<file path="src/rtl/wb_regfile.sv">
// wb_regfile: RV32 architectural register file with write-through bypass,
// registered debug read port and saturating retired-write counter.
module wb_regfile #(
  parameter int              NREG    = 32,
  parameter int              DW      = 32,
  parameter int              SP_IDX  = 2,
  parameter logic [DW-1:0]   SP_INIT = 32'h0000_0FFC,
  parameter int              CNT_W   = 16,
  localparam int             AW      = $clog2(NREG)
) (
  input  logic             clk,
  input  logic             rstn,
  input  logic             RFWr,
  input  logic             wb_hold,
  input  logic [AW-1:0]    A3,
  input  logic [DW-1:0]    WD,
  input  logic [AW-1:0]    A1,
  input  logic [AW-1:0]    A2,
  output logic [DW-1:0]    RD1,
  output logic [DW-1:0]    RD2,
  input  logic [AW-1:0]    dbg_sel,
  output logic [DW-1:0]    dbg_data,
  output logic [CNT_W-1:0] wr_count
);

  logic [DW-1:0]    r_regs [NREG];
  logic [DW-1:0]    r_dbg;
  logic [CNT_W-1:0] r_cnt;
  logic             w_we;

  // A write commits only out of reset, unstalled, and never to x0.
  // Gating by rstn also kills the bypass while reset is held.
  assign w_we = rstn & RFWr & ~wb_hold & (A3 != '0);

  // Register array: reset image, then WB commits.
  always_ff @(posedge clk or negedge rstn) begin
    if (!rstn) begin
      for (int i = 0; i < NREG; i++) begin
        r_regs[i] <= (i == SP_IDX) ? SP_INIT : '0;
      end
    end else if (w_we) begin
      r_regs[A3] <= WD;
    end
  end

  // Operand reads with write-through bypass; x0 reads as zero.
  always_comb begin
    RD1 = '0;
    RD2 = '0;
    if (A1 != '0) begin
      RD1 = (w_we && (A1 == A3)) ? WD : r_regs[A1];
    end
    if (A2 != '0) begin
      RD2 = (w_we && (A2 == A3)) ? WD : r_regs[A2];
    end
  end

  // Debug port samples the stored (pre-write) value.
  always_ff @(posedge clk or negedge rstn) begin
    if (!rstn) begin
      r_dbg <= '0;
    end else begin
      r_dbg <= (dbg_sel == '0) ? '0 : r_regs[dbg_sel];
    end
  end

  // Retired-write counter, saturating at all-ones.
  always_ff @(posedge clk or negedge rstn) begin
    if (!rstn) begin
      r_cnt <= '0;
    end else if (w_we && (r_cnt != '1)) begin
      r_cnt <= r_cnt + 1'b1;
    end
  end

  assign dbg_data = r_dbg;
  assign wr_count = r_cnt;

endmodule

</file>
<file path="config.mk">
export PLATFORM = ihp-sg13g2
export DESIGN_NAME = wb_regfile
export DESIGN_NICKNAME = d
export VERILOG_FILES = /design/src/rtl/wb_regfile.sv
export SDC_FILE = /design/constraint.sdc
export NUM_CORES = 2
export LEC_CHECK = 0
export BUFFER_PORTS_ARGS = -buffer_cell sg13g2_buf_2
export CAP_MARGIN = 20
export CORE_ASPECT_RATIO = 1.25
export CORE_MARGIN = 20
export CORE_UTILIZATION = 64
export CTS_BUF_LIST = sg13g2_buf_8
export DETAILED_ROUTE_END_ITERATION = 16
export GPL_ROUTABILITY_DRIVEN = 0
export HOLD_SLACK_MARGIN = 0.05
export PLACE_DENSITY = 0.85
export SLEW_MARGIN = 20
export SYNTH_ARGS = -nofsm -noshare
export SYNTH_HDL_FRONTEND = slang
export SYNTH_SLANG_ARGS = --single-unit
</file>
<file path="constraint.sdc">
create_clock -name clk -period 1.42 [get_ports clk]
set_clock_uncertainty 0.05 [all_clocks]
set_input_delay 0.071 -clock clk [delete_from_list [all_inputs] [get_ports clk]]
set_output_delay 0.071 -clock clk [all_outputs]
set_load 0.03 [all_outputs]
</file>
After elaboration in Yosys (flattened, before gate mapping) --
Cells that the tools add are included.
Word-level totals: flip-flop bits (word level) 1072, input port bits 56, output and inout port bits 112, logic and storage cells 76
Cells by class: add/subtract/negate cells 1, magnitude comparators 5, eq/ne operators 3, muxes and demuxes 17, bitwise gates (word level) 8, reduce and logical (&&, ||, !) cells 8
Operators with widths (number):
- bitwise mux 1024 bit | 1
- binary-select mux 32 bit (select 5 bit) | 3
- 2-to-1 mux 32 bit | 12
- demux 32 bit (select 5 bit) | 1
- greater-or-equal comparator 6 bit, second input constant | 4
- inverter 5 -> 6 bit | 4
- adder 16 x 1 -> 16 bit, second input constant | 1
- inequality test 16 bit, second input constant | 1
- nonzero test 5 bit | 3
- equality test 5 bit | 2
- less-than comparator 6 x 1 -> 1 bit, second input constant | 1
- logical NOT 5 bit | 1
- logical AND 1 bit | 4
- bitwise AND 1 bit | 3
- inverter 1 bit | 1

Logic depth before layout (Yosys ltp) --
depth after elaboration 6, mapped depth 10, mapped depth without buffers 6

Worst setup path before layout --
No wires, ideal clock.
kind register to register, from register r_cnt[0], in the netlist wr_count[0], to register r_cnt[14], in the netlist wr_count[14], arrival time 1.222 ns, data required time 1.250 ns, slack 0.028 ns, stages on the path, launching flop included 8, buffers on the path 2, clock period less this slack 1.392 ns, cell sequence dfrbpq_1 buf_8 nand4_1 buf_4 or4_1 nor3_2 nand4_1 mux2_1
On the way: word-level cells in the longest chain between the ends 2, elaborated cells between the ends (all ways) 3
RTL lines:
- start, declared | RTL line 28 | logic [CNT_W-1:0] r_cnt;
- start signal, assigned | RTL line 72 | r_cnt <= r_cnt + 1'b1;
- parallel branches: the longest is 2 deep, another holds adder 16 x 1 -> 16 bit
Parallel ways; which one is timed is not known. A chain may end at the register's enable or synchronous reset.

Worst setup path after layout --
from register r_regs[159] in the netlist's numbering, to output RD1[31]
On the way: word-level cells in the longest chain between the ends 5
RTL lines:
- start, declared | RTL line 26 | logic [DW-1:0] r_regs [NREG];
- start signal, assigned by index | RTL line 39 | r_regs[i] <= (i == SP_IDX) ? SP_INIT : '0;
- binary-select mux 32 bit (select 5 bit) | RTL line 51 | RD1 = (w_we && (A1 == A3)) ? WD : r_regs[A1];
- 2-to-1 mux 32 bit (not written as such) (2 in a row) | RTL line 51
- 2-to-1 mux 32 bit | RTL line 51
- 2-to-1 mux 32 bit | RTL line 50 | if (A1 != '0) begin
- end, declared | RTL line 19 | output logic [DW-1:0] RD1,
Every way passes these cells. The select of a mux whose other input is x is not followed.

==> flow_metrics.env <==
export IMPL_die_area_um2=219000
export IMPL_cts_buffer_depth=4
export IMPL_syn_inst=4623
export IMPL_setup_ws_ns=-0.753
export IMPL_grt_busiest_layer="Metal2"
export IMPL_nWellTaps=0
export IMPL_clk_latency_ns=0.47
export IMPL_area_delta_synth_final_pct=20.7
export IMPL_synth_top_area_cell="dfrbpq_1"
export IMPL_drive_above_1_share_pct=28.5
export IMPL_power_total_mw=76.0
export IMPL_setup_viol=306
export IMPL_ys_top_cells_by_area="dfrbpq_1, mux4_1, mux2_1"
export IMPL_cap_violations=0
export IMPL_nNetsFinal=6221
export IMPL_violations="fanout limit, setup timing"
export IMPL_io_buffers=167
export IMPL_tritoncts="built"
export IMPL_htreeDepth=5
export IMPL_antenna_cells=0
export IMPL_drv_slew=0
export IMPL_power_leakage_nw=4040
export IMPL_start_util_pct=64.9
export IMPL_core_area_um2=181000
export IMPL_cts_clk_slew_worst_paths_ns=0.04
export IMPL_register_area_um2=51800
export IMPL_ant_nets=0
export IMPL_vias=61500
export IMPL_drtPass1Iterations=6
export IMPL_wl_per_cell_um=69.0
export IMPL_r2r_slack_ns=-0.18
export IMPL_cts_buffers=179
export IMPL_boundaryPins=168
export IMPL_use_metal2_pct=51.2
export IMPL_worst_pin_slew_ns=0.529
export IMPL_grt_max_degree=17
export IMPL_grt_overflow_total=0
export IMPL_dieWidth_um=423
export IMPL_slew_headroom_pct=78.9
export IMPL_antenna_found_initial=2
export IMPL_use_metal3_pct=30.5
export IMPL_required_ns=1.30
export IMPL_synth_top_area_share_pct=43.5
export IMPL_critPathLaunchType="register"
export IMPL_vdd_ir_drop_worst_mv=10.7
export IMPL_ys_ff_latch=1040
export IMPL_finalWirelength_um=425000
export IMPL_max_freq_mhz=460
export IMPL_place_hpwl_um=255000
export IMPL_dp_slack_ns=-0.913
export IMPL_grt_pass1_vias=54700
export IMPL_period_minus_slack_ns=2.17
export IMPL_fill_cells=5071
export IMPL_syn_mean_instance_area_um2=25.4
export IMPL_status="complete, but fails checks"
export IMPL_ys_types=39
export IMPL_metal4_length_um=96700
export IMPL_endpoint_kind="output pin"
export IMPL_multiInputGateArea_um2=59100
export IMPL_critical_path_class="reg2out"
export IMPL_metal2Wirelength_um=165000
export IMPL_vias_per_cell=9.98
export IMPL_drc=0
export IMPL_fanout_violations=1
export IMPL_cts_root_buffer="buf_8"
export IMPL_rows=125
export IMPL_period_share_pct=153
export IMPL_first_iter_violations=9401
export IMPL_rsz0062_at_grt="true"
export IMPL_metal3_wirelength_um=157000
export IMPL_finalHoldViolCount=0
export IMPL_syn_area_um2=117000
export IMPL_synth_ff_type="dfrbpq_1"
export IMPL_grt_pass1_wl_um=542000
export IMPL_gr_usage_metal4_pct=10.2
export IMPL_syn_nets=4679
export IMPL_ys_seq_area_share_pct=43.5
export IMPL_worst_ep_arrival_time_ns=2.05
export IMPL_clock_sinks=1040
export IMPL_hp_class="in2reg"
export IMPL_p_per_area_nw_per_um2=537
export IMPL_grt_usage_pct=22.4
export IMPL_die_height_um=519
export IMPL_yosys_warnings=1
export IMPL_critPathMaxFanout=3
[layout by cell type, fill, tap and decap left out, types with 39 or more instances in the layout]
cell      netlist  routed
mux2_1       1181    1177
buf_1         186     935
mux4_1        707     707
dfrbpq_1     1040     592
buf_8         111     529
dfrbpq_2        0     448
buf_2         145     389
o21ai_1       188     188
buf_4         150     141
nor2_1        137     111
buf_16          0     105
nand2b_1      109     103
a22oi_1        97      97
a221oi_1       94      94
nand2_1        99      91
inv_1          70      59
a21oi_1        60      39
[timing repair]
| action | CTS | global route |
|---|---|---|
| pin swaps | 162 | 125 |
| hold buffers | 35 | 0 |
| endpoints found under the setup margin | 104 | 102 |
| gates resized for setup | 569 | 152 |
| hold endpoints to repair | 654 | 0 |
| setup buffers | 224 | 77 |
[per-stage QoR]
step,utilization [%],hold WS (ns),cell area (um^2),cells,TNS (ns)
after floorplan,-,0.118,117000,4623,0
after global placement,73.0,0.232,132000,5660,-314.44
after detailed placement,73.1,0.247,132000,5664,-356.64
after CTS,77.6,0.0721,140000,6094,-20.13
after global routing,78.3,0.0671,141000,6165,-33.56
final,78.3,0.146,141000,6165,-33.31
[cell type report]
cell class	instances	area share (%)
repair buffers	1953	18.3
inverters	72	0.299
multi-input cells	2919	41.8
flip-flops and latches	1040	36.6
clock buffers	181	3.02
[power breakdown]
group          switching, mW  internal (mW)
combinational           6.04           6.72
clock                   8.64           9.43
sequential              2.00           43.1
[metal layers]
layer   up-vias  share of wire [%]
Metal4      679                 23
Metal5        -                1.4
Metal2    29600                 39
Metal1    22500                  -
Metal3     8704                 37
[sequential cells by signal (all words and copies together) (netlist names)]
signal and cells:
dbg_data 32, wr_count 16, r_regs 992
[worst max-delay path, stage by stage, from the launching register on]
cell,delay [ns]
dfrbpq_1,0.20
buf_2,0.11
nand2b_1,0.11
o21ai_1,0.07
a221oi_1,0.21
a22oi_1,0.26
a221oi_1,0.37
buf_2,0.17
buf_8,0.08
[synthesized netlist by cell type, types with 39 or more instances]
master	number
a21oi_1	60
a221oi_1	94
a22oi_1	97
buf_1	186
buf_2	145
buf_4	150
buf_8	111
dfrbpq_1	1040
inv_1	70
mux2_1	1181
mux4_1	707
nand2_1	99
nand2b_1	109
nor2_1	137
nor2b_1	39
o21ai_1	188
[worst paths after layout]
kind | start | to | cells after the start
min | WD[6] | r_regs[518]$_DFFE_PN0P_ | 3
max in group asynchronous | rstn | r_regs[319]$_DFFE_PN0P_ | 7
max reg2reg | wr_count[3]$_DFFE_PN0P_ | wr_count[6]$_DFFE_PN0P_ | 8
min reg2reg | r_regs[707]$_DFFE_PN0P_ | r_regs[707]$_DFFE_PN0P_ | 1
min in group asynchronous | rstn | r_regs[807]$_DFFE_PN0P_ | 3
max | r_regs[159]$_DFFE_PN0P_ | RD1[31] | 8
[logic make-up after synthesis]
family,Yosys count,synth area share (%)
and+or+nand+nor,542,4.04
buffers and inverters,664,6.70
xor gates and xnor gates,22,0.272
muxes,1888,41.3
DFF,1040,43.5
AOI/OAI and AO/OA,467,4.28
Note: power is estimated with default switching activity, not from simulation.
